==> config.mk <==
export PLATFORM = ihp-sg13g2
export DESIGN_NAME = pipe_stage_reg
export DESIGN_NICKNAME = d
export VERILOG_FILES = /design/src/rtl/pipe_pkg.sv /design/src/rtl/pipe_entry_reg.sv /design/src/rtl/pipe_stage_reg.sv
export SDC_FILE = /design/constraint.sdc
export NUM_CORES = 1
export LEC_CHECK = 0
export BUFFER_PORTS_ARGS = -buffer_cell sg13g2_buf_2
export CAP_MARGIN = 20
export CORE_UTILIZATION = 35
export CTS_CLUSTER_SIZE = 6
export DETAILED_ROUTE_END_ITERATION = 16
export GPL_ROUTABILITY_DRIVEN = 0
export HOLD_SLACK_MARGIN = 0.06
export SYNTH_ARGS = -nofsm -noshare
export SYNTH_HDL_FRONTEND = slang
export SYNTH_HIERARCHICAL = 1
export SYNTH_SLANG_ARGS = --single-unit
export TNS_END_PERCENT = 5
==> constraint.sdc <==
create_clock -name cpu_clk -period 1 [get_ports cpu_clk]
set_input_delay 0.05 -clock cpu_clk [delete_from_list [all_inputs] [get_ports cpu_clk]]
set_output_delay 0.05 -clock cpu_clk [all_outputs]
set_load 0.02 [all_outputs]
==> src/rtl/pipe_pkg.sv <==
// Shared definitions for the pipeline stage register: FSM encodings and default payload field widths.
package pipe_pkg;

    localparam int unsigned STATE_W = 2;

    localparam int unsigned PC_W = 32;
    localparam int unsigned WD_W = 32;
    localparam int unsigned WR_W = 5;

    typedef enum logic [STATE_W-1:0] {
        ST_EMPTY = 2'd0,
        ST_FULL  = 2'd1,
        ST_SKID  = 2'd2
    } state_e;

endpackage

==> src/rtl/pipe_entry_reg.sv <==
// Enable-loaded payload register with asynchronous active-low reset to RESET_VAL.
module pipe_entry_reg #(
    parameter int unsigned       DATA_W    = 70,
    parameter logic [DATA_W-1:0] RESET_VAL = '0
) (
    input  logic              cpu_clk,
    input  logic              cpu_rst_n,
    input  logic              en,
    input  logic [DATA_W-1:0] d,
    output logic [DATA_W-1:0] q
);

    always_ff @(posedge cpu_clk or negedge cpu_rst_n) begin
        if (!cpu_rst_n) begin
            q <= RESET_VAL;
        end else if (en) begin
            q <= d;
        end
    end

endmodule

==> src/rtl/pipe_stage_reg.sv <==
// Valid/ready pipeline stage register with a one-entry skid buffer and synchronous flush.
// Optional PIPE_TRACE_EN adds a trace PC carried in lockstep with the payload and a retire counter.
module pipe_stage_reg
    import pipe_pkg::*;
#(
    parameter int unsigned       DATA_W    = PC_W + WD_W + WR_W + 1,
    parameter logic [DATA_W-1:0] RESET_VAL = '0
) (
    input  logic              cpu_clk,
    input  logic              cpu_rst_n,
    input  logic              flush,
    input  logic              in_valid,
    output logic              in_ready,
    input  logic [DATA_W-1:0] in_data,
    output logic              out_valid,
    input  logic              out_ready,
    output logic [DATA_W-1:0] out_data
`ifdef PIPE_TRACE_EN
    ,
    input  logic [PC_W-1:0]   trace_pc_in,
    output logic [PC_W-1:0]   trace_pc_out,
    output logic [31:0]       retire_cnt
`endif
);

    state_e            state_q;
    state_e            state_d;
    logic              in_fire;
    logic              out_fire;
    logic              main_en;
    logic              skid_en;
    logic              main_from_skid;
    logic [DATA_W-1:0] main_d;
    logic [DATA_W-1:0] skid_q;

    // Handshake decodes come straight from the state register, so no input reaches an output.
    assign in_ready  = (state_q != ST_SKID);
    assign out_valid = (state_q != ST_EMPTY);
    assign in_fire   = in_valid & in_ready;
    assign out_fire  = out_valid & out_ready;

    always_ff @(posedge cpu_clk or negedge cpu_rst_n) begin
        if (!cpu_rst_n) begin
            state_q <= ST_EMPTY;
        end else begin
            state_q <= state_d;
        end
    end

    // Next state and register load enables; flush overrides every transfer.
    always_comb begin
        state_d        = state_q;
        main_en        = 1'b0;
        skid_en        = 1'b0;
        main_from_skid = 1'b0;
        if (flush) begin
            state_d = ST_EMPTY;
        end else begin
            case (state_q)
                ST_EMPTY: begin
                    if (in_fire) begin
                        main_en = 1'b1;
                        state_d = ST_FULL;
                    end
                end
                ST_FULL: begin
                    case ({in_fire, out_fire})
                        2'b11: main_en = 1'b1;
                        2'b10: begin
                            skid_en = 1'b1;
                            state_d = ST_SKID;
                        end
                        2'b01: state_d = ST_EMPTY;
                        default: state_d = ST_FULL;
                    endcase
                end
                ST_SKID: begin
                    if (out_fire) begin
                        main_en        = 1'b1;
                        main_from_skid = 1'b1;
                        state_d        = ST_FULL;
                    end
                end
                default: state_d = ST_EMPTY;
            endcase
        end
    end

    assign main_d = main_from_skid ? skid_q : in_data;

    pipe_entry_reg #(.DATA_W(DATA_W), .RESET_VAL(RESET_VAL)) u_main (
        .cpu_clk   (cpu_clk),
        .cpu_rst_n (cpu_rst_n),
        .en        (main_en),
        .d         (main_d),
        .q         (out_data)
    );

    pipe_entry_reg #(.DATA_W(DATA_W), .RESET_VAL(RESET_VAL)) u_skid (
        .cpu_clk   (cpu_clk),
        .cpu_rst_n (cpu_rst_n),
        .en        (skid_en),
        .d         (in_data),
        .q         (skid_q)
    );

`ifdef PIPE_TRACE_EN
    logic [PC_W-1:0] pc_main_d;
    logic [PC_W-1:0] pc_skid_q;

    assign pc_main_d = main_from_skid ? pc_skid_q : trace_pc_in;

    pipe_entry_reg #(.DATA_W(PC_W), .RESET_VAL('0)) u_pc_main (
        .cpu_clk   (cpu_clk),
        .cpu_rst_n (cpu_rst_n),
        .en        (main_en),
        .d         (pc_main_d),
        .q         (trace_pc_out)
    );

    pipe_entry_reg #(.DATA_W(PC_W), .RESET_VAL('0)) u_pc_skid (
        .cpu_clk   (cpu_clk),
        .cpu_rst_n (cpu_rst_n),
        .en        (skid_en),
        .d         (trace_pc_in),
        .q         (pc_skid_q)
    );

    // Counts every delivered entry, including one delivered in a flush cycle.
    always_ff @(posedge cpu_clk or negedge cpu_rst_n) begin
        if (!cpu_rst_n) begin
            retire_cnt <= '0;
        end else if (out_fire) begin
            retire_cnt <= retire_cnt + 32'(1);
        end
    end
`endif

endmodule

; ---- Word-level counts from Yosys, hierarchy flattened
; Index checks and enable logic that the tools add are counted.
[op_classes]
n_eq_ne = 9
muxes = 16
bitwise = 2
n_reduce_logical = 3
[ops]
columns = operator, n
row1 = $mux W70, 1
row2 = $pmux W2 S3, 2
row3 = $mux W1, 9
row4 = $ne A3 B3 Y1 const B, 3
row5 = $eq A2 B2 Y1 const B, 3
row6 = $mux W2, 3
row7 = $eq A2 B1 Y1 const B, 2
row8 = $pmux W1 S3, 1
row9 = $reduce_and A3 Y1, 1
row10 = $and A1 B1 Y1, 2
row11 = $logic_not A2 Y1, 1
row12 = $ne A2 B2 Y1 const B, 1
row13 = $reduce_bool A2 Y1, 1
[totals]
reg_bits = 142
in_bits = 75
out_inout_bits = 72

; ---- Logic depth before layout (Yosys ltp)
; Gate-level depths: netlist (run 1).
[depth]
ltp_word = 6
mapped_depth = 6

; ---- Cells and area by module
; Netlist (run 1), hierarchy kept.
[modules_own_cells]
columns = mod, n_inst, cells_per_inst, area_per_inst_um2, seq_area_each_um2
row1 = pipe_entry_reg, 2, 148, 5062.2, 3429.2
row2 = pipe_stage_reg, 1, 98, 1874.2, 98.0

; ---- Least setup slack after synthesis (run 1)
; Ideal clock, no wire load.
[synth_path]
path_type = register -> register
from = register state_q[1]
to = register u_main.q[0]
setup_ns = 0.122
arrival_ns = 0.943
t_required_ns = 0.878
slack_ns = -0.065
path_stages_with_launch = 7
n_path_buf = 2
cell_sequence = dfrbpq_1 nor2b_1 o21ai_1 a21oi_1 buf_16 buf_16 mux2_1
[synth_via]
elab_chain_cells = 6
word_cells_on_any_way = 16
[synth_rtl]
columns = element, line
row1 = "start, declared", pipe_stage_reg.sv:26  ; state_e state_q;
row2 = "start signal, assigned", pipe_stage_reg.sv:46  ; state_q <= state_d;
row3 = $ne A2 B2 Y1 or $reduce_bool A2 Y1 (tied branches), "pipe_stage_reg.sv:37, pipe_stage_reg.sv:38"
row4 = $and A1 B1 Y1 (on tied branches), "pipe_stage_reg.sv:39, pipe_stage_reg.sv:40"
row5 = $eq A2 B2 Y1, pipe_stage_reg.sv:67  ; case ({in_fire, out_fire})
row6 = $mux W1, pipe_stage_reg.sv:67
row7 = $pmux W1 S3 *, pipe_stage_reg.sv:59  ; case (state_q)
row8 = $mux W1 *, pipe_stage_reg.sv:56  ; if (flush) begin
row9 = net main_en, pipe_stage_reg.sv:30  ; logic main_en;
row10 = "end signal, assigned", pipe_entry_reg.sv:15  ; q <= RESET_VAL;
row11 = "end signal, assigned", pipe_entry_reg.sv:17  ; q <= d;
row12 = "end, declared", pipe_entry_reg.sv:10  ; output logic [DATA_W-1:0] q
; The timed path passes the listed nets; every way through them passes the cells marked *.
; A chain may end at the register's enable or synchronous reset.

; ---- Worst setup path in the final report (run 1)
[layout_path]
from = register state_q[0]
to = register u_main.q[33]
[layout_via]
elab_chain_cells = 6
word_cells_on_any_way = 16
[layout_rtl]
columns = element, line
row1 = $reduce_bool A2 Y1, pipe_stage_reg.sv:38  ; assign out_valid = (state_q != ST_EMPTY);
row2 = $and A1 B1 Y1, pipe_stage_reg.sv:40  ; assign out_fire = out_valid & out_ready;
row3 = $mux W1, pipe_stage_reg.sv:78  ; if (out_fire) begin
row4 = $mux W1 *, pipe_stage_reg.sv:59
row5 = $mux W1 *, pipe_stage_reg.sv:56
row6 = $mux W70 *, pipe_stage_reg.sv:89  ; assign main_d = main_from_skid ? skid_q : in_data;
row7 = net main_d[33], pipe_stage_reg.sv:33  ; logic [DATA_W-1:0] main_d;
; Marked as above.

==> impl_metrics.py, run 1 <==
metrics = {
    "sta": {
        "worst_hold_slack_ps": 209.5,
        "tightest_slew_ps": 246.7,
        "setup_viol": 139,
        "fin_worst_skew_ps": 7.584,
        "fmax_mhz": 915.0,
        "fin_crit_ps": 1093,
        "drv_fanout": 1,
        "relSlewSlack_pct": 90.16,
        "tns_ps": -8156,
        "maxSlewViolCount": 0,
        "finalCritPeriodShare_pct": 109.3,
        "rsz0062_at_grt": "yes",
        "setup_slack_ps": -92.89,
        "finalHoldViolCount": 0,
    },
    "clock_network": {
        "clk-insertion-delay-late_ps": 370,
        "cts_sinks": 142,
        "cts_tree": "done",
        "cts_made_buffers": 49,
        "clkSlewWorstSetupHoldPaths_ps": 30,
        "cts_root_buf": "buf_8",
        "cts.path.max_buffers": 3,
        "cts_htree_levels": 5,
    },
    "floorplanning": {
        "initial_core_util_pct": 35.78,
        "die_w_um": 220.2,
        "io_pins": 147,
        "rows": 48,
        "die-area_mm2": 0.04847,
        "core_mm2": 0.03353,
        "die_h_um": 220.2,
        "n_tap_cell": 0,
    },
    "layout": {
        "antenna_cells": 0,
        "layout_common_cells": "mux2_1, buf_2, dfrbpq_1, dlygate4sd3_1, buf_8",
        "syn2layout_area_growth_pct": 40.07,
        "final_core_util_pct": 50.12,
        "final_common_cell": "mux2_1",
        "multi_input_area_mm2": 0.003981,
        "register_area_mm2": 0.006960,
        "fin_cells": 751,
        "fin_nets": 814,
        "drive_gt1_share_pct": 35.29,
        "fill_cells": 1764,
    },
    "worst_setup_path": {
        "cp_top_family": "buffers and inverters",
        "cp.required_ps": 1250,
        "worstPathMaxFanout": 7,
        "cpPeakStageDelay_ps": 180,
        "path_cells": "nand2b_2 -> nor3_2 -> buf_8 -> buf_1 -> buf_8 -> mux2_1 -> mux2_1",
        "critPathLaunchType": "register",
        "cp_slowest_cell": "dfrbpq_2",
        "crit_arrival_ps": 1340,
        "end_kind": "register",
        "critPathBufInv": 3,
        "path_class": "reg -> reg",
    },
    "route": {
        "viasPerCell": 5.647,
        "avgRoutedWirePerCell_um": 30.70,
        "drt_iter0_drc": 118,
        "drt_first_pass_iters": 6,
        "wl_um": 23050,
        "drcViolationCount": 0,
        "final_antenna_net_count": 0,
        "num_vias": 4241,
    },
    "placement": {
        "dpl.cell_count": 596,
        "dp_hpwl_um": 16740,
        "port_buffers": 146,
    },
    "flow_run": {
        "cap_violations": 0,
    },
    "synth": {
        "ys_types": 16,
        "postSynthAreaPerCell_um2": 30.45,
        "synth_largest_area_cell": "dfrbpq_1",
        "synth_area_leaders": "dfrbpq_1, mux2_1, buf_16",
        "ys_seq_elements": 142,
        "synth_area_mm2": 0.01200,
        "synthCells": 394,
        "syn_nets": 469,
        "ys_seq_area_share_pct": 57.98,
        "synth.top_cell.area_share_pct": 57.98,
        "synth_warnings": 5,
    },
    "grt": {
        "grt_max_degree": 17,
        "antenna_found_initial": 0,
        "overflow": 0,
        "track_usage_pct": 6.418,
        "grt_pass1_vias": 4879,
        "grt_pass1_wl_um": 35510,
    },
    "run_status": {
        "failed_checks": "max-fanout violations, negative setup slack",
        "status": "complete, but fails checks",
    },
    "pwr": {
        "power.leakage_nw": 1232,
        "power-per-cell-area_mw_per_mm2": 1135,
        "worst_ir_drop_vdd_uv": 16300,
    },
    "worst_hold_path": {
        "hold_class": "in -> reg",
    },
}
## cells by family after synthesis
logic type	synth area share, %
flops	57.98
compound gates	0.3929
simple gates	0.8922
buf+inv	8.982
mux	31.76
## per-stage QoR
stage,total power (W),setup WS [ps],cell area (µm²)
floorplan,0.01114,-46.00,12010
global placement,0.01200,-175.5,13630
detailed placement,0.01208,-190.9,13630
CTS,0.01917,-118.2,16720
global route,0.01973,-160.7,16810
finish,0.01908,-92.89,16810
## Yosys cell counts
cell	n
a22oi_1	1
inv_1	2
nand2b_2	1
a21oi_1	3
nor3_2	1
dfrbpq_1	142
nor2b_1	2
buf_8	1
or2_1	1
o21ai_1	1
buf_16	23
or2_2	1
and2_1	1
nor2_1	2
nand2_1	2
mux2_1	210
## worst register-to-register path, delay by kind of cell, from the launching register on
kind / cells / stage delay, ps
buf+inv: 3 / 310
mux: 2 / 270
simple gates: 2 / 210
flops: 1 / 180
## registers in the layout, indices dropped and copies added, names as in the netlist
register,flops
state_q,2
u_main/q,70
u_skid/q,70
## layout make-up
type	count	area share [%]
Sequential cell	142	41.41
Multi-Input combinational cell	226	23.69
Timing Repair Buffer	318	25.43
Inverter	2	0.06477
Clock inverter	14	0.4534
Clock buffer	49	8.950
## where the power goes
| group | internal [W] | total [W] | switching, W |
|---|---|---|---|
| clock | 0.00478 | 0.00681 | 0.00203 |
| combinational | 0.00144 | 0.00240 | 0.000957 |
| sequential | 0.00940 | 0.00987 | 0.000473 |
| total | 0.0156 | 0.0191 | 0.00346 |
## per-layer routing
metal,wire length (µm),track usage [%],up-vias,part of all wire [%]
Metal1,-,-,2246,-
Metal2,12680,15.80,1953,55
Metal3,10120,10.31,42,44
Metal4,257,0.1088,0,1.1
Metal5,0,0,-,0
## timing repair
action	4_1_cts	5_1_grt
endpoints found under the setup margin	140	142
gates resized for setup	20	13
hold buffers	75	0
endpoints found under the hold margin	149	0
pin swaps	4	3
setup buffers	15	5
## path summary, 6_finish.rpt
check                                               from                        to  slack [ps]  cells past startpoint
worst max register to register    state_q[0]$_DFFE_PN0P_  u_main/q[33]$_DFFE_PN0P_         -90                      7
worst min-delay path                            in_valid    state_q[0]$_DFFE_PN0P_         210                      6
min in group asynchronous                      cpu_rst_n  u_skid/q[13]$_DFFE_PN0P_         330                      3
max in group asynchronous                      cpu_rst_n  u_main/q[29]$_DFFE_PN0P_         310                      5
worst min register to register  u_main/q[42]$_DFFE_PN0P_  u_main/q[42]$_DFFE_PN0P_         310                      1
worst max-delay path              state_q[0]$_DFFE_PN0P_  u_main/q[33]$_DFFE_PN0P_         -90                      7
No activity file was read; power rests on OpenSTA's default activity.
==> run 2: changes to the inputs <==
SYNTH_HIERARCHICAL = not set   (was 1)
==> run 2 against run 1 <==
The run still ends with max-fanout violations, negative setup slack unresolved. Synthesized cell count decreased by 0.25%. Global-route usage decreased by 0.28 points. Register-to-register slack got worse by 100 ps. Sequential share of layout area increased by 0.94 points. Combinational power decreased by 5%. Via count decreased by 0.28%. Sequential power about the same. Clock power about the same. Fmax decreased by 8.4%. First-iteration DRC count increased by 0.85%. Worst setup slack got worse by 100 ps. Cell area decreased by 2.3%. Critical endpoint is now u_main.q[32]$_DFFE_PN0P_. Largest cell class unchanged.
==> impl_metrics.py, run 2 <==
metrics = {
    "pwr": {
        "worst_ir_drop_vdd_uv": 13030,
        "total_power_w": 0.01893,
        "power.leakage_nw": 1161,
        "power-per-cell-area_mw_per_mm2": 1152,
    },
    "worst_hold_path": {
        "hold_class": "in -> reg",
        "hold_depth": 4,
    },
    "sta": {
        "maxSlewViolCount": 0,
        "tightest_slew_ps": 220.3,
        "setup_slack_ps": -192.9,
        "finalCritPeriodShare_pct": 119.3,
        "setup_viol": 133,
        "fmax_mhz": 838.3,
        "rsz0062_at_grt": "yes",
        "drv_fanout": 1,
        "finalHoldViolCount": 0,
        "fin_crit_ps": 1193,
        "relSlewSlack_pct": 91.22,
        "fin_worst_skew_ps": 4.369,
    },
    "synth": {
        "yosysMostFrequentCell": "mux2_1",
        "ys_seq_elements": 142,
        "synth_largest_area_cell": "dfrbpq_1",
        "syn_nets": 468,
        "yosys_most_used_dff": "dfrbpq_1",
        "synth_warnings": 1,
        "synth.top_cell.area_share_pct": 59.81,
        "synth_area_leaders": "dfrbpq_1, mux2_1, buf_8",
        "postSynthAreaPerCell_um2": 29.59,
        "synth.top_cells.by_count": "mux2_1, dfrbpq_1, buf_8",
        "synthCells": 393,
        "ys_seq_area_share_pct": 59.81,
        "ys_types": 18,
        "synth_area_mm2": 0.01163,
    },
    "layout": {
        "antenna_cells": 0,
        "drive_gt1_share_pct": 34.68,
        "fin_nets": 804,
        "syn2layout_area_growth_pct": 41.25,
        "final_core_util_pct": 50.83,
        "layout_common_cells": "mux2_1, buf_2, dfrbpq_1, dlygate4sd3_1, buf_8",
        "top_regs": "u_main.q: 70 flops, u_skid.q: 70 flops, state_q: 2 flops",
        "final_common_cell": "mux2_1",
    },
    "worst_setup_path": {
        "cp.required_ps": 1240,
        "reg2reg_depth": 8,
        "end_kind": "register",
        "worstPathMaxFanout": 8,
        "critPathLaunchType": "register",
        "crit_arrival_ps": 1440,
        "path_class": "reg -> reg",
    },
    "run_status": {
        "failed_checks": "max-fanout violations, negative setup slack",
        "status": "complete, but fails checks",
    },
    "floorplanning": {
        "die_h_um": 217.3,
        "n_tap_cell": 0,
        "die_w_um": 217.3,
        "core_mm2": 0.03232,
        "initial_core_util_pct": 35.98,
        "rows": 47,
        "die-area_mm2": 0.04721,
        "io_pins": 147,
    },
    "grt": {
        "grt_pass1_vias": 4763,
        "track_usage_pct": 6.141,
        "grt_max_degree": 17,
        "grt_pass1_wl_um": 33610,
        "overflow": 0,
        "antenna_found_initial": 0,
    },
    "route": {
        "wl_um": 22090,
        "drcViolationCount": 0,
        "drt_first_pass_iters": 4,
        "viasPerCell": 5.707,
        "final_antenna_net_count": 0,
        "avgRoutedWirePerCell_um": 29.82,
        "drt_iter0_drc": 119,
        "num_vias": 4229,
    },
    "flow_run": {
        "cap_violations": 0,
    },
    "clock_network": {
        "clk-insertion-delay-late_ps": 360,
        "cts_htree_levels": 5,
        "cts.path.max_buffers": 3,
        "cts_root_buf": "buf_8",
        "cts_sinks": 142,
        "clkSlewWorstSetupHoldPaths_ps": 30,
        "cts_tree": "done",
        "cts_made_buffers": 49,
    },
    "placement": {
        "dp_hpwl_um": 16110,
        "dp_slack_ps": -302.1,
        "port_buffers": 146,
    },
}
==> run 2: final cells by class <==
cell class,instances,area [µm²]
fillers,1716,15890
flip-flops and latches,142,6958
multi-input cells,224,3972
repair buffers,309,3896
clock buffers,49,1504
clock inverters,14,76.20
inverters,3,21.77
==> run 2: metal layers <==
metal | track usage [%] | wire [µm] | up-vias
Metal5 | 0 | 0 | -
Metal4 | 0 | 69 | 0
Metal3 | 9.901 | 9717 | 20
Metal2 | 15.23 | 12310 | 1978
Metal1 | - | - | 2231
==> run 2: worst max-delay path: stages (launching register included) <==
cell and delay [ps]:
dfrbpq_2 190, nor2b_2 150, inv_4 40, nor3_2 110
buf_1 120, buf_8 90, buf_8 90, mux2_1 170
mux2_1 110
==> run 2: stage by stage <==
step	area, µm²	TNS (ps)	hold slack, ps	instances
after floorplan	11630	-5294	105.9	393
after global placement	13260	-23280	204.3	590
after detailed placement	13260	-32640	213.0	590
after CTS	16310	-19160	69.34	739
after global routing	16430	-24910	98.24	741
final	16430	-14410	104.9	741
==> run 2: path summary, 6_finish.rpt <==
path	startpoint	to	slack (ps)
max in group asynchronous	cpu_rst_n	u_skid.q[41]$_DFFE_PN0P_	280
min in group asynchronous	cpu_rst_n	u_main.q[3]$_DFFE_PN0P_	340
min reg2reg	u_main.q[46]$_DFFE_PN0P_	u_main.q[46]$_DFFE_PN0P_	310
max	state_q[1]$_DFFE_PN0P_	u_main.q[32]$_DFFE_PN0P_	-190
max reg2reg	state_q[1]$_DFFE_PN0P_	u_main.q[32]$_DFFE_PN0P_	-190
min	flush	u_main.q[42]$_DFFE_PN0P_	100
==> run 2: report_power, final <==
part | switching [W] | total, W | internal [W]
combinational | 0.000908 | 0.00228 | 0.00137
clock | 0.00204 | 0.00681 | 0.00478
sequential | 0.000443 | 0.00984 | 0.00940
total | 0.00339 | 0.0189 | 0.0155
==> run 2: what timing repair did <==
item	4_1_cts	5_1_grt
hold buffers	74	0
endpoints found under the hold margin	148	0
setup endpoints to repair	142	143
setup buffers	12	3
gates resized for setup	23	11
pin swaps	1	3
==> run 2: cell families after synthesis <==
logic type	Yosys count	share of synthesized area [%]
muxes	210	32.76
DFF	142	59.81
buffers and inverters	27	6.209
and+or+nand+nor	10	0.8268
AOI/OAI and AO/OA	3	0.2646
xor gates and xnor gates	1	0.1248
==> run 3: changes to the inputs <==
RECOVER_POWER = 25   (was not set)
==> run 3 against run 2 <==
The flow still finishes with violations (max-fanout violations, negative setup slack). Clock skew about the same. Via count down 0.57%. Sequential power about the same. Non-clock buffer count unchanged. Global-route usage stayed put. Flip-flop and latch count unchanged. First-iteration DRC count fell by 7.6%. Worst hold slack got worse by 6.9 ps.
==> impl_metrics.py, run 3 (same netlist as run 2, synthesis figures left out) <==
metrics = {
    "route": {
        "drt_first_pass_iters": 4,
        "wl_um": 22050,
        "drcViolationCount": 0,
        "drt_iter0_drc": 110,
        "num_vias": 4205,
        "final_antenna_net_count": 0,
        "avgRoutedWirePerCell_um": 29.75,
        "viasPerCell": 5.675,
    },
    "run_status": {
        "status": "complete, but fails checks",
        "failed_checks": "max-fanout violations, negative setup slack",
    },
    "pwr": {
        "clkPwrFrac_pct": 36.0,
        "power.leakage_nw": 1161,
        "power-per-cell-area_mw_per_mm2": 1155,
        "internal_power_w": 0.01553,
        "switching_power_w": 0.003376,
        "worst_ir_drop_vdd_uv": 13020,
        "switching_share_pct": 17.86,
        "total_power_w": 0.01890,
        "p_comb_share_pct": 12.0,
        "p_seq_share_pct": 52.1,
    },
    "worst_setup_path": {
        "path_class": "reg -> reg",
        "end_kind": "register",
        "critPathLaunch": "state_q[1]$_DFFE_PN0P_",
        "worstPathMaxFanout": 8,
        "cp.required_ps": 1240,
        "crit_arrival_ps": 1440,
        "timing.rr.start": "state_q[1]$_DFFE_PN0P_",
        "critPathLaunchType": "register",
    },
    "floorplanning": {
        "die_h_um": 217.3,
        "die_w_um": 217.3,
        "io_pins": 147,
        "initial_core_util_pct": 35.98,
        "n_tap_cell": 0,
        "die-area_mm2": 0.04721,
        "rows": 47,
        "core_mm2": 0.03232,
    },
    "sta": {
        "drv_fanout": 1,
        "worst_hold_slack_ps": 97.96,
        "maxSlewViolCount": 0,
        "rsz0062_at_grt": "yes",
        "setup_slack_ps": -194.0,
        "finalHoldViolCount": 0,
        "fin_worst_skew_ps": 4.316,
        "setup_viol": 133,
        "fin_crit_ps": 1194,
        "finalCritPeriodShare_pct": 119.4,
        "relSlewSlack_pct": 90.51,
        "fmax_mhz": 837.5,
        "tightest_slew_ps": 237.9,
    },
    "clock_network": {
        "cts_htree_levels": 5,
        "cts_made_buffers": 49,
        "cts_tree": "done",
        "clk-insertion-delay-late_ps": 360,
        "cts.path.max_buffers": 3,
        "clkSlewWorstSetupHoldPaths_ps": 30,
        "cts_root_buf": "buf_8",
        "cts_sinks": 142,
    },
    "layout": {
        "final_common_cell": "mux2_1",
        "layout_common_cells": "mux2_1, buf_2, dfrbpq_1, dlygate4sd3_1, buf_8",
        "drive_gt1_share_pct": 33.60,
        "top_regs": "u_main.q: 70 flops, u_skid.q: 70 flops, state_q: 2 flops",
        "syn2layout_area_growth_pct": 40.70,
        "fill_cells": 1725,
        "fin_nets": 804,
        "antenna_cells": 0,
    },
    "placement": {
        "dp_hpwl_um": 16110,
        "port_buffers": 146,
    },
    "worst_hold_path": {
        "hold_class": "in -> reg",
        "hold_start": "flush",
    },
    "grt": {
        "track_usage_pct": 6.141,
        "grt_max_degree": 17,
        "antenna_found_initial": 0,
        "grt_pass1_wl_um": 33610,
        "grt_pass1_vias": 4763,
        "overflow": 0,
    },
    "flow_run": {
        "cap_violations": 0,
    },
}
-- run 3: per-layer routing --
layer / global-route usage [%] / wire length [µm]
Metal4: 0 / 121
Metal2: 15.23 / 12200
Metal5: 0 / 0
Metal3: 9.901 / 9721
-- run 3: final timing paths --
path | end | slack [ps] | cells after the start
max in group asynchronous | u_main.q[50]$_DFFE_PN0P_ | 10 | 5
worst min register to register | u_main.q[46]$_DFFE_PN0P_ | 310 | 1
min in group asynchronous | u_main.q[3]$_DFFE_PN0P_ | 500 | 3
worst max-delay path | u_main.q[32]$_DFFE_PN0P_ | -190 | 8
worst min-delay path | u_main.q[42]$_DFFE_PN0P_ | 100 | 4
worst max register to register | u_main.q[32]$_DFFE_PN0P_ | -190 | 8
-- run 3: layout make-up --
type | count | area [µm²] | share of cell area [%]
clock buffer | 49 | 1504 | 9.192
clock inverter | 14 | 76.20 | 0.4657
inverter | 3 | 21.77 | 0.1331
multi-input combinational | 224 | 3972 | 24.27
sequential | 142 | 6958 | 42.52
timing repair buffer | 309 | 3832 | 23.42
-- run 3: what timing repair did --
action / 4_1_cts / 5_1_grt
endpoints found under the hold margin: 148 / 0
setup endpoints to repair: 142 / 143
setup buffers: 12 / 3
pin swaps: 1 / 3
hold buffers: 74 / 0
resized for setup: 23 / 11
-- run 3: power groups by stage --
stage          Combinational, W  Sequential, W  Clock, W
6_report                0.00226        0.00984   0.00680
2_1_floorplan          0.000947         0.0101         0
3_5_place_dp            0.00208        0.00990         0
4_1_cts                 0.00229        0.00985   0.00690
5_1_grt                 0.00243        0.00993   0.00720
3_3_place_gp            0.00204        0.00986         0
-- run 3: worst max-delay path: stages, from the launching register on --
cell and delay [ps]:
dfrbpq_2 190, nor2b_2 150, inv_4 40, nor3_2 110, buf_1 120, buf_8 90, buf_8 90, mux2_1 170
mux2_1 110
-- run 3: through the flow --
step           setup TNS, ps  instances  cell area (µm²)  utilization (%)  worst slack (ps)
2_1_floorplan          -5294        393            11630                -            -75.63
3_3_place_gp          -23280        590            13260            41.02            -224.7
3_5_place_dp          -32640        590            13260            41.02            -302.1
4_1_cts               -19160        739            16310            50.45            -206.5
5_1_grt               -26130        741            16360            50.63            -259.3
6_report              -14210        741            16360            50.63            -194.0
